### src/rtl/uart_pkg.sv
// Shared types and helpers for the UART transmit path.
package uart_pkg;

   localparam int CLK_HZ = 50_000_000;

   typedef enum logic [1:0] {
      PAR_NONE,
      PAR_ODD,
      PAR_EVEN
   } parity_t;

   typedef enum logic [2:0] {
      IDLE,
      START,
      DATA,
      PARITY,
      STOP
   } tx_state_t;

   // Clock cycles per bit for a given baud rate, rounded to nearest.
   function automatic int div_ratio(input int baud);
      return (CLK_HZ + baud / 2) / baud;
   endfunction

endpackage

### src/rtl/uart_tx_fifo_if.sv
// Producer-side valid/ready write channel into the UART transmitter.
interface uart_tx_fifo_if #(
   parameter int DATA_BITS = 8
) ();

   logic [DATA_BITS-1:0] tx_data;
   logic                 tx_valid;
   logic                 tx_ready;

   modport master (output tx_data, output tx_valid, input tx_ready);
   modport slave  (input tx_data, input tx_valid, output tx_ready);

endinterface

### src/rtl/uart_sync_fifo.sv
// Single-clock FIFO with a registered head-of-queue output.
// rd_data always holds the oldest entry one cycle after it becomes the head,
// so the consumer can pop and use rd_data on the same edge.
module uart_sync_fifo
   import uart_pkg::*;
#(
   parameter int WIDTH = 8,
   parameter int DEPTH = 8,
   localparam int AW = $clog2(DEPTH),
   localparam int LW = AW + 1
) (
   input  logic             clk,
   input  logic             rst,
   input  logic             push,
   input  logic [WIDTH-1:0] wr_data,
   input  logic             pop,
   output logic [WIDTH-1:0] rd_data,
   output logic             full,
   output logic             empty,
   output logic [LW-1:0]    level,
   output logic [LW-1:0]    level_next
);

   logic [WIDTH-1:0] mem [DEPTH];
   logic [AW-1:0]    wr_ptr_reg;
   logic [AW-1:0]    rd_ptr_reg;
   logic [AW-1:0]    rd_ptr_next;
   logic [LW-1:0]    level_reg;
   logic             full_reg;
   logic [WIDTH-1:0] rd_data_reg;
   logic             push_ok;
   logic             pop_ok;

   // Writes while full are dropped entirely; pops on empty are ignored.
   assign push_ok     = push && !full_reg;
   assign pop_ok      = pop && (level_reg != '0);
   assign rd_ptr_next = pop_ok ? rd_ptr_reg + 1'b1 : rd_ptr_reg;

   // Occupancy after this edge; push and pop together leave it unchanged.
   always_comb begin
      level_next = level_reg;
      if (push_ok && !pop_ok) begin
         level_next = level_reg + 1'b1;
      end else if (pop_ok && !push_ok) begin
         level_next = level_reg - 1'b1;
      end
   end

   // Pointers, level and full flag; full reads 1 during reset so nothing is accepted.
   always_ff @(posedge clk or negedge rst) begin
      if (!rst) begin
         wr_ptr_reg <= '0;
         rd_ptr_reg <= '0;
         level_reg  <= '0;
         full_reg   <= 1'b1;
      end else begin
         if (push_ok) begin
            wr_ptr_reg <= wr_ptr_reg + 1'b1;
         end
         rd_ptr_reg <= rd_ptr_next;
         level_reg  <= level_next;
         full_reg   <= (level_next == LW'(DEPTH));
      end
   end

   // Storage array and registered head read, bypassing a write into the new head slot.
   always_ff @(posedge clk) begin
      if (push_ok) begin
         mem[wr_ptr_reg] <= wr_data;
      end
      rd_data_reg <= (push_ok && (wr_ptr_reg == rd_ptr_next)) ? wr_data : mem[rd_ptr_next];
   end

   assign rd_data = rd_data_reg;
   assign full    = full_reg;
   assign empty   = (level_reg == '0);
   assign level   = level_reg;

endmodule

### src/rtl/uart_tx_fifo.sv
// UART transmitter fed by a FIFO; queued frames are sent back-to-back.
module uart_tx_fifo
   import uart_pkg::*;
#(
   parameter int DATA_BITS  = 8,
   parameter int PARITY     = 0,
   parameter int STOP_BITS  = 1,
   parameter int DIV_RATIO  = div_ratio(115_200),
   parameter int FIFO_DEPTH = 8,
   localparam int LW = $clog2(FIFO_DEPTH) + 1
) (
   input  logic          clk,
   input  logic          rst,
   uart_tx_fifo_if.slave bus,
   output logic          tx_line,
   output logic          busy,
   output logic [LW-1:0] fifo_level
);

   localparam int DW = $clog2(DIV_RATIO);

   if (DATA_BITS < 5 || DATA_BITS > 9) begin : g_bad_data_bits
      $error("uart_tx_fifo: DATA_BITS must be 5..9");
   end
   if (PARITY < 0 || PARITY > 2) begin : g_bad_parity
      $error("uart_tx_fifo: PARITY must be 0, 1 or 2");
   end
   if (STOP_BITS < 1 || STOP_BITS > 2) begin : g_bad_stop_bits
      $error("uart_tx_fifo: STOP_BITS must be 1 or 2");
   end
   if (DIV_RATIO < 2) begin : g_bad_div_ratio
      $error("uart_tx_fifo: DIV_RATIO must be at least 2");
   end
   if (FIFO_DEPTH < 2 || (FIFO_DEPTH & (FIFO_DEPTH - 1)) != 0) begin : g_bad_depth
      $error("uart_tx_fifo: FIFO_DEPTH must be a power of two, at least 2");
   end

   tx_state_t            state_reg;
   logic [DW-1:0]        div_reg;
   logic [3:0]           bit_cnt_reg;
   logic [DATA_BITS-1:0] shift_reg;
   logic                 par_reg;
   logic                 tx_line_reg;
   logic                 busy_reg;

   logic                 fifo_full;
   logic                 fifo_empty;
   logic [DATA_BITS-1:0] fifo_rd_data;
   logic [LW-1:0]        fifo_level_next;
   logic                 div_last;
   logic                 stop_done;
   logic                 pop;
   logic                 going_idle;

   uart_sync_fifo #(
      .WIDTH (DATA_BITS),
      .DEPTH (FIFO_DEPTH)
   ) u_fifo (
      .clk        (clk),
      .rst        (rst),
      .push       (bus.tx_valid),
      .wr_data    (bus.tx_data),
      .pop        (pop),
      .rd_data    (fifo_rd_data),
      .full       (fifo_full),
      .empty      (fifo_empty),
      .level      (fifo_level),
      .level_next (fifo_level_next)
   );

   assign div_last  = (div_reg == DW'(DIV_RATIO - 1));
   assign stop_done = (state_reg == STOP) && div_last && (bit_cnt_reg == 4'(STOP_BITS - 1));
   // A word is taken from idle, or on the final stop edge so the next start follows directly.
   assign pop        = !fifo_empty && ((state_reg == IDLE) || stop_done);
   assign going_idle = !pop && ((state_reg == IDLE) || stop_done);

   // Frame sequencer: divider, bit counter, shifter, parity and registered line/busy.
   always_ff @(posedge clk or negedge rst) begin
      if (!rst) begin
         state_reg   <= IDLE;
         div_reg     <= '0;
         bit_cnt_reg <= '0;
         shift_reg   <= '0;
         par_reg     <= 1'b0;
         tx_line_reg <= 1'b1;
         busy_reg    <= 1'b0;
      end else begin
         busy_reg <= !going_idle || (fifo_level_next != '0);
         case (state_reg)
            IDLE: begin
               if (pop) begin
                  shift_reg   <= fifo_rd_data;
                  div_reg     <= '0;
                  bit_cnt_reg <= '0;
                  par_reg     <= 1'b0;
                  tx_line_reg <= 1'b0;
                  state_reg   <= START;
               end
            end
            START: begin
               if (div_last) begin
                  div_reg     <= '0;
                  tx_line_reg <= shift_reg[0];
                  state_reg   <= DATA;
               end else begin
                  div_reg <= div_reg + 1'b1;
               end
            end
            DATA: begin
               if (div_last) begin
                  div_reg   <= '0;
                  par_reg   <= par_reg ^ shift_reg[0];
                  shift_reg <= shift_reg >> 1;
                  if (bit_cnt_reg == 4'(DATA_BITS - 1)) begin
                     bit_cnt_reg <= '0;
                     if (PARITY != 0) begin
                        tx_line_reg <= par_reg ^ shift_reg[0] ^ (PARITY == int'(PAR_ODD));
                        state_reg   <= uart_pkg::PARITY;
                     end else begin
                        tx_line_reg <= 1'b1;
                        state_reg   <= STOP;
                     end
                  end else begin
                     bit_cnt_reg <= bit_cnt_reg + 1'b1;
                     tx_line_reg <= shift_reg[1];
                  end
               end else begin
                  div_reg <= div_reg + 1'b1;
               end
            end
            uart_pkg::PARITY: begin
               if (div_last) begin
                  div_reg     <= '0;
                  tx_line_reg <= 1'b1;
                  state_reg   <= STOP;
               end else begin
                  div_reg <= div_reg + 1'b1;
               end
            end
            STOP: begin
               if (div_last) begin
                  div_reg <= '0;
                  if (bit_cnt_reg == 4'(STOP_BITS - 1)) begin
                     bit_cnt_reg <= '0;
                     if (pop) begin
                        shift_reg   <= fifo_rd_data;
                        par_reg     <= 1'b0;
                        tx_line_reg <= 1'b0;
                        state_reg   <= START;
                     end else begin
                        tx_line_reg <= 1'b1;
                        state_reg   <= IDLE;
                     end
                  end else begin
                     bit_cnt_reg <= bit_cnt_reg + 1'b1;
                  end
               end else begin
                  div_reg <= div_reg + 1'b1;
               end
            end
            default: begin
               state_reg   <= IDLE;
               tx_line_reg <= 1'b1;
            end
         endcase
      end
   end

   assign bus.tx_ready = ~fifo_full;
   assign tx_line      = tx_line_reg;
   assign busy         = busy_reg;

endmodule

### src/flat_wrapper.sv
// flat-port wrapper written by rule: the top's interface ports become plain ports
module uart_tx_fifo_flat import uart_pkg::*;
#(
   parameter int DATA_BITS  = 8,
   parameter int PARITY     = 0,
   parameter int STOP_BITS  = 1,
   parameter int DIV_RATIO  = div_ratio(115_200),
   parameter int FIFO_DEPTH = 8,
   localparam int LW = $clog2(FIFO_DEPTH) + 1
)
  (clk, rst, tx_line, busy, fifo_level, bus_tx_data, bus_tx_valid, bus_tx_ready);
  uart_tx_fifo_if #(.DATA_BITS(DATA_BITS)) bus_i ();
  input  logic clk;
  input  logic rst;
  output logic tx_line;
  output logic busy;
  output logic [LW-1:0] fifo_level;
  input wire logic [$bits(bus_i.tx_data)-1:0] bus_tx_data;
  input wire logic [$bits(bus_i.tx_valid)-1:0] bus_tx_valid;
  output wire logic [$bits(bus_i.tx_ready)-1:0] bus_tx_ready;
  assign bus_i.tx_data = bus_tx_data;
  assign bus_i.tx_valid = bus_tx_valid;
  assign bus_tx_ready = bus_i.tx_ready;
  uart_tx_fifo #(.DATA_BITS(DATA_BITS), .PARITY(PARITY), .STOP_BITS(STOP_BITS), .DIV_RATIO(DIV_RATIO), .FIFO_DEPTH(FIFO_DEPTH)) u_core (.clk(clk), .rst(rst), .bus(bus_i), .tx_line(tx_line), .busy(busy), .fifo_level(fifo_level));
endmodule
### config.mk
export PLATFORM = ihp-sg13g2
export DESIGN_NAME = uart_tx_fifo_flat
export DESIGN_NICKNAME = d
export VERILOG_FILES = /design/src/rtl/uart_pkg.sv /design/src/rtl/uart_tx_fifo_if.sv /design/src/rtl/uart_sync_fifo.sv /design/src/rtl/uart_tx_fifo.sv /design/src/flat_wrapper.sv
export SDC_FILE = /design/constraint.sdc
export NUM_CORES = 1
export LEC_CHECK = 0
export ABC_AREA = 1
export BUFFER_PORTS_ARGS = -buffer_cell sg13g2_buf_2
export CAP_MARGIN = 20
export CELL_PAD_IN_SITES_DETAIL_PLACEMENT = 1
export CELL_PAD_IN_SITES_GLOBAL_PLACEMENT = 2
export CORE_MARGIN = 22
export CORE_UTILIZATION = 44
export DETAILED_ROUTE_END_ITERATION = 8
export PLACE_DENSITY_LB_ADDON = 0.1
export SLEW_MARGIN = 10
export SYNTH_ARGS = -nofsm -noshare
export SYNTH_HDL_FRONTEND = slang
export SYNTH_SLANG_ARGS = --single-unit
### constraint.sdc
create_clock -name clk -period 1.8 [get_ports clk]
set_input_delay 0.36 -clock clk [delete_from_list [all_inputs] [get_ports clk]]
set_output_delay 0.36 -clock clk [all_outputs]
set_load 0.01 [all_outputs]
# Word-level counts from Yosys, hierarchy flattened

Memory sizes are Yosys's and may differ from the RTL's. A register that Yosys moved wholly into a read port is not among the register bits.
Cells that the tools add are included.

Add/subtract/negate cells: 6
Equal/unequal tests: 14
Mux-type cells: 37
Bitwise operators: 1
Reductions and logical operators: 29

Operator list:

| cell                                                            | number |
|---|---|
| 8-bit two-way mux                                               | 4 |
| 4-bit two-way mux                                               | 7 |
| 3-bit two-way mux                                               | 8 |
| 8-bit one-hot mux with 3 select lines                           | 1 |
| 9-bit two-way mux                                               | 2 |
| 9-bit one-hot mux with 2 select lines                           | 1 |
| 3-bit one-hot mux with 5 select lines                           | 1 |
| 2-bit by 1-bit != test with 1-bit output, second input constant | 6 |
| 4-bit one-hot mux with 3 select lines                           | 1 |
| 1-bit two-way mux                                               | 11 |
| 9-bit by 1-bit adder with 9-bit output, second input constant   | 1 |
| 9-bit == test, second input constant                            | 1 |
| 4-bit by 1-bit adder with 4-bit output, second input constant   | 2 |
| 1-bit logical AND                                               | 8 |
| 4-bit zero test                                                 | 2 |
| 4-bit AND reduction                                             | 2 |
| 4-bit nonzero test                                              | 2 |
| 7-bit AND reduction                                             | 1 |
| 3-bit by 1-bit adder with 3-bit output, second input constant   | 2 |
| 3-bit by 2-bit == test with 1-bit output, second input constant | 2 |
| 1-bit zero test                                                 | 6 |
| 6-bit AND reduction                                             | 1 |
| 1-bit one-hot mux with 5 select lines                           | 1 |
| 4-bit by 3-bit == test with 1-bit output, second input constant | 1 |
| 12 further kinds                                                | 13 |

Bits in registers: 37
Bits in writable memories: 64
Output and inout bits: 7
Word-level logic and storage cells: 98
Memories: 1

Memory list:

| name              | depth | width | rd ports | clocked after memory_dff | wr ports | line                 | source |
|---|---|---|---|---|---|---|---|
| u_core.u_fifo.mem | 8     | 8     | 1        | 1                        | 1        | uart_sync_fifo.sv:24 | `logic [WIDTH-1:0] mem [DEPTH];` |

# Logic depth before layout (Yosys ltp)

Gate-level depths: netlist (run 1).

Word-level depth: 11
Mapped depth: 14

# Modules after synthesis

From an unflattened synthesis (run 1), not the netlist that was laid out.

Cell total of the unflattened synthesis: 592
Area, all modules: 9311.5 um^2

Modules (own cells, without submodules):

| module         | instances | cells an instance | area an instance (um^2) | seq. area each (um^2) |
|---|---|---|---|---|
| uart_sync_fifo | 1         | 407               | 6660.7                  | 3821.1 |
| uart_tx_fifo   | 1         | 185               | 2650.8                  | 1273.7 |

# Worst setup path before layout (run 1)

Ideal clock, no wire load.

Path kind: input-to-reg
From: in bus_tx_valid
To: mem u_core.u_fifo.mem[3][0]
Library setup time: 128 ps
Arrival: 1041 ps
Data required time: 1672 ps
Slack: 631 ps
Stages: 7
Path buffers: 3
Cell sequence: nand2_1 nor2b_1 buf_2 nand3_1 buf_1 buf_2 o21ai_1

Longest elaborated chain between the ends: 3

RTL lines:

| what                                    | line                 | source |
|---|---|---|
| start: declaration                      | flat_wrapper.sv:19   | `input wire logic [$bits(bus_i.tx_valid)-1:0] bus_tx_valid;` |
| 1-bit logical AND                       | uart_sync_fifo.sv:35 | `assign push_ok = push && !full_reg;` |
| 1-bit two-way mux                       | uart_sync_fifo.sv:68 | `if (push_ok) begin` |
| 1-bit two-way mux (not written as such) | uart_sync_fifo.sv:69 | `mem[wr_ptr_reg] <= wr_data;` |
| end: declaration                        | uart_sync_fifo.sv:24 |  |

Every way passes these cells.

# Worst setup path after layout (run 1)

From: reg u_core.bit_cnt_reg[2]
To: reg u_core.busy_reg (netlist: u_core.busy)

Longest elaborated chain between the ends: 10
Elaborated cells between the ends (all ways): 15

RTL lines:

| what                                                   | line                                       | source |
|---|---|---|
| start: declaration                                     | uart_tx_fifo.sv:40                         | `logic [3:0] bit_cnt_reg;` |
| start signal: assignment                               | uart_tx_fifo.sv:124                        | `bit_cnt_reg <= bit_cnt_reg + 1'b1;` |
| start signal: assignment                               | uart_tx_fifo.sv:155                        | `bit_cnt_reg <= bit_cnt_reg + 1'b1;` |
| 4-bit zero test *                                      | uart_tx_fifo.sv:72                         | `assign stop_done = (state_reg == STOP) && div_last && (bit_cnt_reg == 4'(STOP_BITS - 1));` |
| 1-bit logical AND *                                    | uart_tx_fifo.sv:72                         |  |
| 1-bit logical OR *                                     | uart_tx_fifo.sv:74, uart_tx_fifo.sv:75     |  |
| 1-bit logical AND                                      | uart_tx_fifo.sv:74                         | `assign pop = !fifo_empty && ((state_reg == IDLE) \|\| stop_done);` |
| 1-bit logical AND                                      | uart_sync_fifo.sv:36                       | `assign pop_ok = pop && (level_reg != '0);` |
| 1-bit logical AND or 1-bit zero test (tied branches)   | uart_sync_fifo.sv:44, uart_sync_fifo.sv:42 |  |
| 4-bit two-way mux or 1-bit logical AND (tied branches) | uart_sync_fifo.sv:44, uart_sync_fifo.sv:42 |  |
| 4-bit two-way mux                                      | uart_sync_fifo.sv:42                       | `if (push_ok && !pop_ok) begin` |
| 4-bit nonzero test                                     | uart_tx_fifo.sv:88                         | `busy_reg <= !going_idle \|\| (fifo_level_next != '0);` |
| 1-bit logical OR *                                     | uart_tx_fifo.sv:88                         |  |
| end signal: assignment                                 | uart_tx_fifo.sv:88                         |  |
| end: declaration                                       | uart_tx_fifo.sv:44                         | `logic busy_reg;` |

Every way passes the cells marked *; elsewhere a longest branch is shown, timed or not.
A chain may end at the register's enable or synchronous reset.

==> qor.csv, run 1 <==
stage,metric,value,unit
route,Final ANT Viol Nets,0,
die,tap cells,0,
setup_path,critical path class,flip-flop to flip-flop,
power_and_ir_drop,pwr dens,708.5,nW/um^2
run_status,failing checks,max-fanout violations,
timing,Final Hold Viols,0,
power_and_ir_drop,Pleak,0.5796,uW
cells_and_area,"commonest non-fill, non-tap cell in the layout",nand2_1,
setup_path,crit path max fanout,8,
cells_and_area,# nets final,712,
grt,GRT Total Usage,0.06771,
grt,initial antenna violation count,0,
cells_and_area,fin util,0.5276,
clock_tree,CTS tree,done,
route,Vias/cell,5.802,
placed_design,Port Buf Inserts,17,
power_and_ir_drop,Clk pwr share,0.269,
timing,period utilization,0.8427,
yosys,flop and latch count out of synthesis,104,
clock_tree,clock sinks,104,
placed_design,HPWL after DPL,13350,um
clock_tree,worst skew pair latency,0.30,ns
cells_and_area,max FFs per register,64,
route,Pre-antenna DRT Iters,4,
clock_tree,"Gates resized, CTS repair",0,
power_and_ir_drop,Sw Pwr,1608,uW
clock_tree,CTS Buffer Depth,2,
grt,vias in the first global route,4380,
power_and_ir_drop,Total Power,7503,uW
setup_path,crit start category,flip-flop,
clock_tree,total CTS buffers,17,
die,Chip Height,187.6,um
yosys,post-synthesis cell type count,24,
timing,max-fanout violation count,1,
clock_tree,Post-CTS Setup Bufs,0,
route,WL Metal3,7151,um
timing,Max Fclk,659.3,MHz
power_and_ir_drop,Logic pwr share,0.150,
job,Max-cap violations,0,
clock_tree,CTS HTree Levels,4,
route,Metal2 Wirelength,9745,um
timing,max-slew violations,0,
route,Metal4 routed WL,391,um
route,drt total wl,17290,um
power_and_ir_drop,Switching Share,0.2143,
placed_design,routability cong.,0.4968,
timing,Worst Tran Pin Value,0.3836,ns
route,DR DRC count,0,
timing,Sum Neg Setup Slack,0,ns
die,die width,187.6,um
cells_and_area,share of layout cells above drive strength 1,0.08062,
timing,minimum clock period,1.517,ns
die,placeable core area,20070,sq um
grt,first-pass GRT wire length,27770,um
timing,Clock Skew,0.007991,ns
min_path,min-delay worst type,flip-flop to flip-flop,
setup_path,Crit path required time,1.98,ns
grt,gr ovfl total,0,
route,drt wl/cell,24.45,um
yosys,register area share after synthesis,0.5612,
setup_path,"Arr. time, crit path",1.70,ns
setup_path,CP Capture Type,flip-flop,
yosys,Yosys warnings,1,
power_and_ir_drop,Reg power frac,0.581,
timing,Rel. slew slack,0.8470,
yosys,Netlist Area Pre-Place,9079,sq um
yosys,Synth Instances,585,
yosys,Mapped Avg Cell Area,15.52,sq um
power_and_ir_drop,maximum VDD drop,40720,uV
run_status,status,finished with violations,
cells_and_area,most frequent cells in the layout,"nand2_1 (126), o21ai_1 (113), dfrbpq_1 (104), tiehi (67), inv_1 (66)",
cells_and_area,antenna fix cells,0,
die,die area,35210,sq um
timing,unrepaired setup endpoints after global routing,no,
clock_tree,root buf cell,buf_8,
cells_and_area,area growth from synthesis to layout,16.65,%
timing,setup ws final,0.2832,ns
route,DR vias,4102,
route,Initial DRC Count,179,
grt,largest net degree at the start of global routing,17,
die,Ports,18,
die,Initial Util,0.4523,
clock_tree,hold buffer count at cts,0,
timing,# setup viols final,0,
timing,worst hold slack,0.2833,ns
die,Rows,37,
power_and_ir_drop,internal power,5895,uW
placed_design,pre-CTS setup slack,0.1420,ns
clock_tree,Worst-path clk slew,0.03,ns
-- final cells by class --
| class | count | area (sq um) |
|---|---|---|
| fillers | 1370 | 9482 |
| flip-flops and latches | 104 | 5095 |
| multi-input cells | 390 | 3389 |
| clock buffers | 17 | 749.3 |
| repair buffers | 60 | 489.9 |
| tie cells | 67 | 486.3 |
| inverters | 61 | 337.5 |
| clock inverters | 8 | 43.55 |
-- cells in the mapped netlist (all sizes together) --
cell type	count	area (sq um)
a221oi	1	14.52
tiehi	1	7.258
a21oi	25	226.8
nand4	4	43.55
nor3	12	108.9
a22oi	10	108.5
nand3	21	190.5
xor2	2	29.03
mux2	6	108.9
xnor2	5	72.58
nand2b	10	90.72
inv	61	337.5
o21ai	113	1025
buf	29	250.4
nand2	132	979.8
nor2b	5	45.36
nor2	44	344.7
dfrbpq	104	5095
-- cells by family after synthesis --
logic type | after synthesis | share of synthesized area
flops | 104 | 0.5612
other cells | 1 | 0.0007994
xor+xnor | 7 | 0.01119
buf+inv | 90 | 0.06475
simple gates | 228 | 0.1986
mux | 6 | 0.01199
compound gates | 149 | 0.1514
-- critical path, stage by stage (launching register included) --
cell and delay, ns:
dfrbpq_1 0.20, nor2_1 0.07, nand2_1 0.08, nand2_1 0.06, nand2_1 0.11, inv_1 0.07, nand3_1 0.16, buf_1 0.22
nand3_1 0.07, nand2_1 0.07, nor2_1 0.09, nand2_1 0.08, nor2_2 0.07, nand2_1 0.05
-- per-layer routing --
| layer | GRT usage | vias to the layer above | share of wire |
|---|---|---|---|
| Metal1 | - | 2164 | - |
| Metal2 | 0.1747 | 1887 | 0.56 |
| Metal3 | 0.1025 | 51 | 0.41 |
| Metal4 | 0.002393 | 0 | 0.023 |
| Metal5 | 0 | - | 0 |
-- final timing paths --
check                                                       from  slack (ns)                         endpoint  depth (start not counted)
setup / recovery               u_core.bit_cnt_reg[2]$_DFFE_PN0P_        0.28            u_core.busy$_DFF_PN0_                         13
hold / removal             u_core.u_fifo.rd_ptr_reg[2]$_DFF_PN0_        0.28                        flip-flop                          1
setup reg to reg               u_core.bit_cnt_reg[2]$_DFFE_PN0P_        0.28            u_core.busy$_DFF_PN0_                         13
hold reg to reg            u_core.u_fifo.rd_ptr_reg[2]$_DFF_PN0_        0.28                        flip-flop                          1
max in group asynchronous                                    rst        1.10  u_core.shift_reg[4]$_DFFE_PN0P_                          3
min in group asynchronous                                    rst        0.32    u_core.div_reg[1]$_DFFE_PN0P_                          1
-- metrics by stage --
step,cell area (sq um),cells
floorplan,9558,651
global placement,9798,682
detailed placement,9798,682
CTS,10590,707
global route,10590,707
finish,10590,707
-- power groups by stage --
stage	Clock (uW)	Sequential (uW)	Combinational (uW)
2_1_floorplan	0	4290	817
4_1_cts	2060	4370	1130
6_report	2020	4360	1120
3_5_place_dp	0	4400	1120
3_3_place_gp	0	4380	1060
5_1_grt	2140	4420	1290
Power figures use the tool's default switching activity.
==> inputs of run 2 (changes only) <==
- ABC_AREA: 1 -> 0
- CORE_UTILIZATION: 44 -> 41
- clock period: 1.8 -> 1.3 ns (I/O delays scaled with it)
==> qor.csv, run 2 <==
stage,metric,value,unit,change
cells_and_area,share of layout cells above drive strength 1,0.1209,,+0.04032
setup_path,critical path class,flip-flop to flip-flop,,
power_and_ir_drop,Sw Pwr,1876,uW,+17%
die,tap cells,0,,unchanged
placed_design,routability cong.,0.4722,,-5.0%
timing,worst hold slack,0.2170,ns,-0.06634 ns
power_and_ir_drop,Pleak,0.7223,uW,+25%
timing,period utilization,0.9636,,+0.1210
job,Max-cap violations,0,,unchanged
clock_tree,hold buffer count at cts,0,,unchanged
grt,vias in the first global route,3646,,-17%
cells_and_area,Non-Filler Instances,554,,-22%
die,Initial Util,0.4178,,-0.03450
yosys,Mapped Avg Cell Area,21.81,sq um,+41%
cells_and_area,final instance area,10860,sq um,+2.5%
run_status,status,finished with violations,,
yosys,Netlist Area Pre-Place,9224,sq um,+1.6%
route,Final ANT Viol Nets,0,,unchanged
power_and_ir_drop,Clk pwr share,0.260,,-0.009
route,Pre-antenna DRT Iters,4,,unchanged
placed_design,placed cells,523,,-23%
timing,max-slew violations,0,,unchanged
grt,gr ovfl total,0,,unchanged
yosys,Yosys warnings,1,,unchanged
power_and_ir_drop,Total Power,10640,uW,+42%
power_and_ir_drop,Switching Share,0.1763,,-0.03807
yosys,top-count cell post-synth,dfrbpq_1,,
placed_design,Port Buf Inserts,17,,unchanged
clock_tree,CTS tree,done,,
power_and_ir_drop,Reg power frac,0.583,,+0.002
clock_tree,CTS HTree Levels,4,,unchanged
yosys,Synth area leaders,"dfrbpq_1 (55%), mux2_1 (15%), mux4_1 (6.6%)",,
yosys,flop and latch count out of synthesis,104,,unchanged
die,die width,194.0,um,+3.4%
power_and_ir_drop,pwr dens,980.0,nW/um^2,+38%
timing,Clock Skew,0.007540,ns,-0.0004509 ns
power_and_ir_drop,maximum VDD drop,11940,uV,-71%
die,Ports,18,,unchanged
die,die area,37630,sq um,+6.9%
clock_tree,root buf cell,buf_8,,
power_and_ir_drop,internal power,8766,uW,+49%
yosys,"top cells by count, synth","dfrbpq_1 (104), mux2_1 (76), buf_1 (28)",,
timing,Sum Neg Setup Slack,0,ns,unchanged
yosys,Synth Instances,423,,-28%
route,DR DRC count,0,,unchanged
timing,# setup viols final,0,,unchanged
grt,first-pass GRT wire length,23640,um,-15%
route,drt wl/cell,26.87,um,+9.9%
route,Vias/cell,5.892,,+1.5%
timing,Final Hold Viols,0,,unchanged
die,placeable core area,22080,sq um,+10%
setup_path,Crit path required time,1.48,ns,-0.50 ns
yosys,top cell type by total area after synthesis,dfrbpq_1,,
timing,minimum clock period,1.253,ns,-0.2641 ns
timing,Max Fclk,798.3,MHz,+21%
clock_tree,Worst-path clk slew,0.03,ns,about the same
timing,Worst Tran Pin Value,0.2489,ns,-0.1348 ns
timing,max-fanout violation count,1,,unchanged
clock_tree,worst skew pair latency,0.30,ns,about the same
yosys,post-synthesis cell type count,36,,+50%
setup_path,crit path max fanout,3,,-5
grt,largest net degree at the start of global routing,17,,unchanged
die,Rows,39,,+5.4%
cells_and_area,max FFs per register,64,,unchanged
setup_path,"Arr. time, crit path",1.43,ns,-0.27 ns
route,DR vias,3264,,-20%
yosys,Post-synth top flop,dfrbpq_1,,
clock_tree,CTS Buffer Depth,2,,unchanged
cells_and_area,# nets final,559,,-21%
grt,GRT Total Usage,0.05628,,-0.01143
timing,Rel. slew slack,0.9007,,+0.05375
timing,unrepaired setup endpoints after global routing,yes,,
setup_path,CP Capture Type,flip-flop,,
run_status,failing checks,max-fanout violations,,
placed_design,Placement Cell Area,9967,sq um,+1.7%
yosys,share of the synthesized area in the top cell type,0.5523,,-0.008849
cells_and_area,most frequent cells in the layout,"dfrbpq_1 (103), mux2_1 (76), tiehi (67), buf_1 (48), buf_2 (25)",,
setup_path,crit start category,flip-flop,,
route,Initial DRC Count,111,,-38%
route,drt total wl,14890,um,-14%
placed_design,HPWL after DPL,11180,um,-16%
power_and_ir_drop,Logic pwr share,0.158,,+0.008
die,Chip Height,194.0,um,+3.4%
cells_and_area,antenna fix cells,0,,unchanged
cells_and_area,"commonest non-fill, non-tap cell in the layout",dfrbpq_1,,
yosys,register area share after synthesis,0.5523,,-0.008849
cells_and_area,area growth from synthesis to layout,17.72,%,
clock_tree,clock sinks,104,,unchanged
cells_and_area,fillers,1383,,+0.95%
min_path,min-delay worst type,input pin to flip-flop,,
clock_tree,total CTS buffers,17,,unchanged
grt,initial antenna violation count,0,,unchanged
==> run 2: logic make-up (layout without fill, tap and decap cells) <==
kind of cell              Yosys count  count (layout)  synth area share
buffers and inverters              52             117           0.04839
AOI/OAI and AO/OA                  58              58           0.06274
xor gates and xnor gates           14              14           0.02203
other                               1              67         0.0007868
muxes                              92              92            0.2156
DFF                               104             104            0.5523
and+or+nand+nor                   102             102           0.09815
==> run 2: layer usage <==
metal | vias up | track usage | wire length [um]
Metal4 | 0 | 0 | 55
Metal3 | 10 | 0.09107 | 6452
Metal1 | 1776 | - | -
Metal2 | 1478 | 0.1395 | 8378
Metal5 | - | 0 | 0
==> run 2: metrics by stage <==
step / utilization / setup slack (ns)
after floorplan: - / 0.01178
after global placement: 0.4514 / 0.008023
after detailed placement: 0.4514 / -0.03737
after CTS: 0.4885 / 0.007843
after global routing: 0.4919 / -0.03133
final: 0.4919 / 0.04727
==> run 2: area by class of cell <==
| type | count | area (sq um) | area share |
|---|---|---|---|
| clock inverters | 8 | 43.55 | 0.004010 |
| inverters | 11 | 59.88 | 0.005514 |
| clock buffers | 17 | 749.3 | 0.06901 |
| multi-input cells | 266 | 3705 | 0.3412 |
| flip-flops and latches | 104 | 5097 | 0.4693 |
| tie cells | 67 | 486.3 | 0.04478 |
| repair buffers | 81 | 718.5 | 0.06617 |
==> run 2: final timing paths <==
kind / cells past startpoint / slack [ns] / endpoint / from
max: 8 / 0.05 / u_core.u_fifo.level[1]$_DFF_PN0_ / u_core.bit_cnt_reg[2]$_DFFE_PN0P_
min: 2 / 0.22 / u_core.u_fifo.mem[6][6]$_DFFE_PP_ / bus_tx_data[6]
max reg2reg: 8 / 0.05 / u_core.u_fifo.level[1]$_DFF_PN0_ / u_core.bit_cnt_reg[2]$_DFFE_PN0P_
min reg2reg: 1 / 0.29 / u_core.u_fifo.rd_ptr_reg[2]$_DFF_PN0_ / u_core.u_fifo.rd_ptr_reg[2]$_DFF_PN0_
max in group asynchronous: 3 / 0.73 / u_core.shift_reg[4]$_DFFE_PN0P_ / rst
min in group asynchronous: 1 / 0.23 / u_core.div_reg[2]$_DFFE_PN0P_ / rst
==> run 2: power groups by stage <==
stage	clock [uW]	sequential, uW	combinational, uW
detailed placement	0	6260	1690
CTS	2830	6220	1710
finish	2760	6200	1680
global placement	0	6230	1670
floorplan	0	6100	1360
global route	2940	6300	1860
==> run 2: critical path, stage by stage (launching register included) <==
cell,delay [ns]
dfrbpq_2,0.19
nor4_2,0.15
nand3_1,0.10
o21ai_1,0.17
buf_2,0.14
buf_1,0.07
a21oi_1,0.09
mux2_1,0.14
xor2_1,0.09
==> run 2: timing repair <==
| action | 4_1_cts | 5_1_grt |
|---|---|---|
| gates resized for setup | 2 | 11 |
| endpoints found under the setup margin | 12 | 21 |
| pin swaps | 1 | 7 |
| setup buffers | 3 | 3 |
==> inputs of run 3 (changes only) <==
==> constraint.sdc (replaced) <==
create_clock -name clk -period 1.3 [get_ports clk]
set_input_delay 0.325 -clock clk [delete_from_list [all_inputs] [get_ports clk]]
set_output_delay 0.325 -clock clk [all_outputs]
set_load 0.01 [all_outputs]
==> qor.csv, run 3 (synthesized netlist as in run 2, its figures left out) <==
stage,metric,value,unit,change
run_status,status,finished with violations,,
run_status,failing checks,max-fanout violations,,
timing,Final Hold Viols,0,,unchanged
timing,Rel. slew slack,0.9066,,+0.005865
route,Pre-antenna DRT Iters,4,,unchanged
route,drt wl/cell,28.22,um,+5.0%
route,DR DRC count,0,,unchanged
timing,setup ws final,0.02764,ns,-0.01963 ns
grt,initial antenna violation count,0,,unchanged
clock_tree,total CTS buffers,17,,unchanged
die,Initial Util,0.4178,,unchanged
setup_path,max incr delay on CP,0.18,ns,about the same
die,Rows,39,,unchanged
timing,minimum clock period,1.272,ns,+0.01963 ns
cells_and_area,antenna fix cells,0,,unchanged
placed_design,pre-CTS setup slack,-0.05897,ns,-0.02159 ns
cells_and_area,most frequent cells in the layout,"dfrbpq_1 (102), mux2_1 (76), tiehi (67), buf_1 (44), buf_2 (25)",,
power_and_ir_drop,pwr dens,977.3,nW/um^2,-0.28%
cells_and_area,# nets final,559,,unchanged
timing,Worst Tran Pin Value,0.2342,ns,-0.01470 ns
setup_path,"Arr. time, crit path",1.45,ns,+0.02 ns
timing,max-slew violations,0,,unchanged
clock_tree,worst skew pair latency,0.30,ns,about the same
setup_path,crit path max fanout,8,,+5
power_and_ir_drop,Reg power frac,0.579,,-0.004
route,drt total wl,15630,um,+5.0%
clock_tree,CTS tree,done,,
power_and_ir_drop,maximum VDD drop,24150,uV,+100%
placed_design,Port Buf Inserts,17,,unchanged
clock_tree,root buf cell,buf_8,,
grt,largest net degree at the start of global routing,17,,unchanged
cells_and_area,Multi-input gate area,3712,sq um,+0.20%
placed_design,HPWL after DPL,11390,um,+1.9%
timing,# setup viols final,0,,unchanged
grt,vias in the first global route,3674,,+0.77%
die,die width,194.0,um,unchanged
clock_tree,Worst-path clk slew,0.03,ns,about the same
die,placeable core area,22080,sq um,unchanged
grt,GRT Total Usage,0.05956,,+0.003281
die,tap cells,0,,unchanged
die,die area,37630,sq um,unchanged
placed_design,placed cells,522,,-0.19%
timing,unrepaired setup endpoints after global routing,yes,,
min_path,hold path depth,2,,unchanged
setup_path,Crit path max-delay family,simple AND/OR/NAND/NOR gates,,
setup_path,Stages on worst setup path,7,,-1
cells_and_area,Non-Filler Instances,554,,unchanged
min_path,min-delay worst type,input pin to flip-flop,,
setup_path,Crit path buffers/inverters,1,,-1
setup_path,CP Capture Type,flip-flop,,
route,DR vias,3329,,+2.0%
setup_path,Crit path required time,1.48,ns,about the same
placed_design,routability cong.,0.4702,,-0.42%
clock_tree,CTS Buffer Depth,2,,unchanged
power_and_ir_drop,Pleak,0.7185,uW,-0.52%
grt,gr ovfl total,0,,unchanged
clock_tree,clock sinks,104,,unchanged
setup_path,crit path max-delay cell type,dfrbpq_2,,
cells_and_area,share of layout cells above drive strength 1,0.1282,,+0.007220
setup_path,FF-to-FF path depth,7,,-1
power_and_ir_drop,Switching Share,0.1799,,+0.003677
die,Ports,18,,unchanged
setup_path,crit start category,flip-flop,,
cells_and_area,"commonest non-fill, non-tap cell in the layout",dfrbpq_1,,
timing,period utilization,0.9787,,+0.01510
cells_and_area,register area,5098,sq um,about the same
grt,first-pass GRT wire length,24780,um,+4.8%
timing,max-fanout violation count,1,,unchanged
power_and_ir_drop,Logic pwr share,0.160,,+0.002
cells_and_area,area growth from synthesis to layout,18.82,%,
setup_path,crit path cell chain,nor4_2 > nand3_1 > o21ai_1 > buf_2 > and2_2 > a21o_2 > mux2_1,,
clock_tree,CTS HTree Levels,4,,unchanged
power_and_ir_drop,Clk pwr share,0.260,,about the same
job,Max-cap violations,0,,unchanged
power_and_ir_drop,Sw Pwr,1927,uW,+2.8%
cells_and_area,fillers,1393,,+0.72%
route,Final ANT Viol Nets,0,,unchanged
timing,Max Fclk,785.9,MHz,-1.5%
power_and_ir_drop,internal power,8784,uW,+0.21%
die,Chip Height,194.0,um,unchanged
route,Initial DRC Count,108,,-2.7%
setup_path,critical path class,flip-flop to flip-flop,,
timing,Clock Skew,0.001955,ns,-0.005585 ns
cells_and_area,max FFs per register,64,,unchanged
route,Vias/cell,6.009,,+2.0%
run 3: power by group through the flow:
stage	clock network [uW]	registers (uW)	logic [uW]
after floorplan	0	6100	1360
after global placement	0	6230	1680
after detailed placement	0	6250	1720
after CTS	2850	6220	1740
after global routing	2960	6300	1890
final	2790	6210	1720
run 3: worst register-to-register path, delay by kind of cell, from the launching register on:
family,cells,stage delay [ns]
DFF,1,0.18
buffers and inverters,1,0.14
muxes,1,0.18
and+or+nand+nor,3,0.40
AOI/OAI and AO/OA,2,0.26
run 3: what timing repair did:
action / in CTS / in global routing
pin swaps: 1 / 6
setup buffers: 2 / 5
resized for setup: 1 / 11
hold buffers: 0 / 0
setup endpoints to repair: 12 / 20
run 3: final timing paths:
| path | start | end | slack [ns] |
|---|---|---|---|
| worst max-delay path | u_core.bit_cnt_reg[0]$_DFFE_PN0P_ | u_core.shift_reg[3]$_DFFE_PN0P_ | 0.03 |
| worst min-delay path | bus_tx_data[3] | u_core.u_fifo.mem[4][3]$_DFFE_PP_ | 0.27 |
| worst max register to register | u_core.bit_cnt_reg[0]$_DFFE_PN0P_ | u_core.shift_reg[3]$_DFFE_PN0P_ | 0.03 |
| worst min register to register | u_core.u_fifo.rd_ptr_reg[2]$_DFF_PN0_ | u_core.u_fifo.rd_ptr_reg[2]$_DFF_PN0_ | 0.27 |
| max in group asynchronous | rst | u_core.shift_reg[3]$_DFFE_PN0P_ | 0.69 |
| min in group asynchronous | rst | u_core.busy$_DFF_PN0_ | 0.28 |
run 3: final cells by class:
type                            instances  area share
Multi-Input combinational cell        266      0.3387
Inverter                               11    0.005463
Tie cell                               67     0.04436
Timing Repair Buffer                   81     0.07399
Clock buffer                           17     0.06837
Clock inverter                          8    0.003973
Sequential cell                       104      0.4652
run 3: per-stage QoR:
stage | hold slack (ns) | instance area, sq um | setup TNS (ns) | utilization | total power, uW
2_1_floorplan | 0.2590 | 9703 | 0 | - | 7463
3_3_place_gp | 0.2694 | 10040 | 0 | 0.4549 | 7911
3_5_place_dp | 0.2797 | 10040 | -0.4055 | 0.4549 | 7972
4_1_cts | 0.2506 | 10850 | 0 | 0.4916 | 10810
5_1_grt | 0.2592 | 10960 | -0.9427 | 0.4965 | 11160
6_report | 0.2737 | 10960 | 0 | 0.4965 | 10710
run 3: layer usage:
layer / wire [um] / vias up / GRT usage
Metal1: - / 1774 / -
Metal2: 8754 / 1537 / 0.1528
Metal3: 6757 / 18 / 0.09238
Metal4: 119 / 0 / 0
Metal5: 0 / - / 0
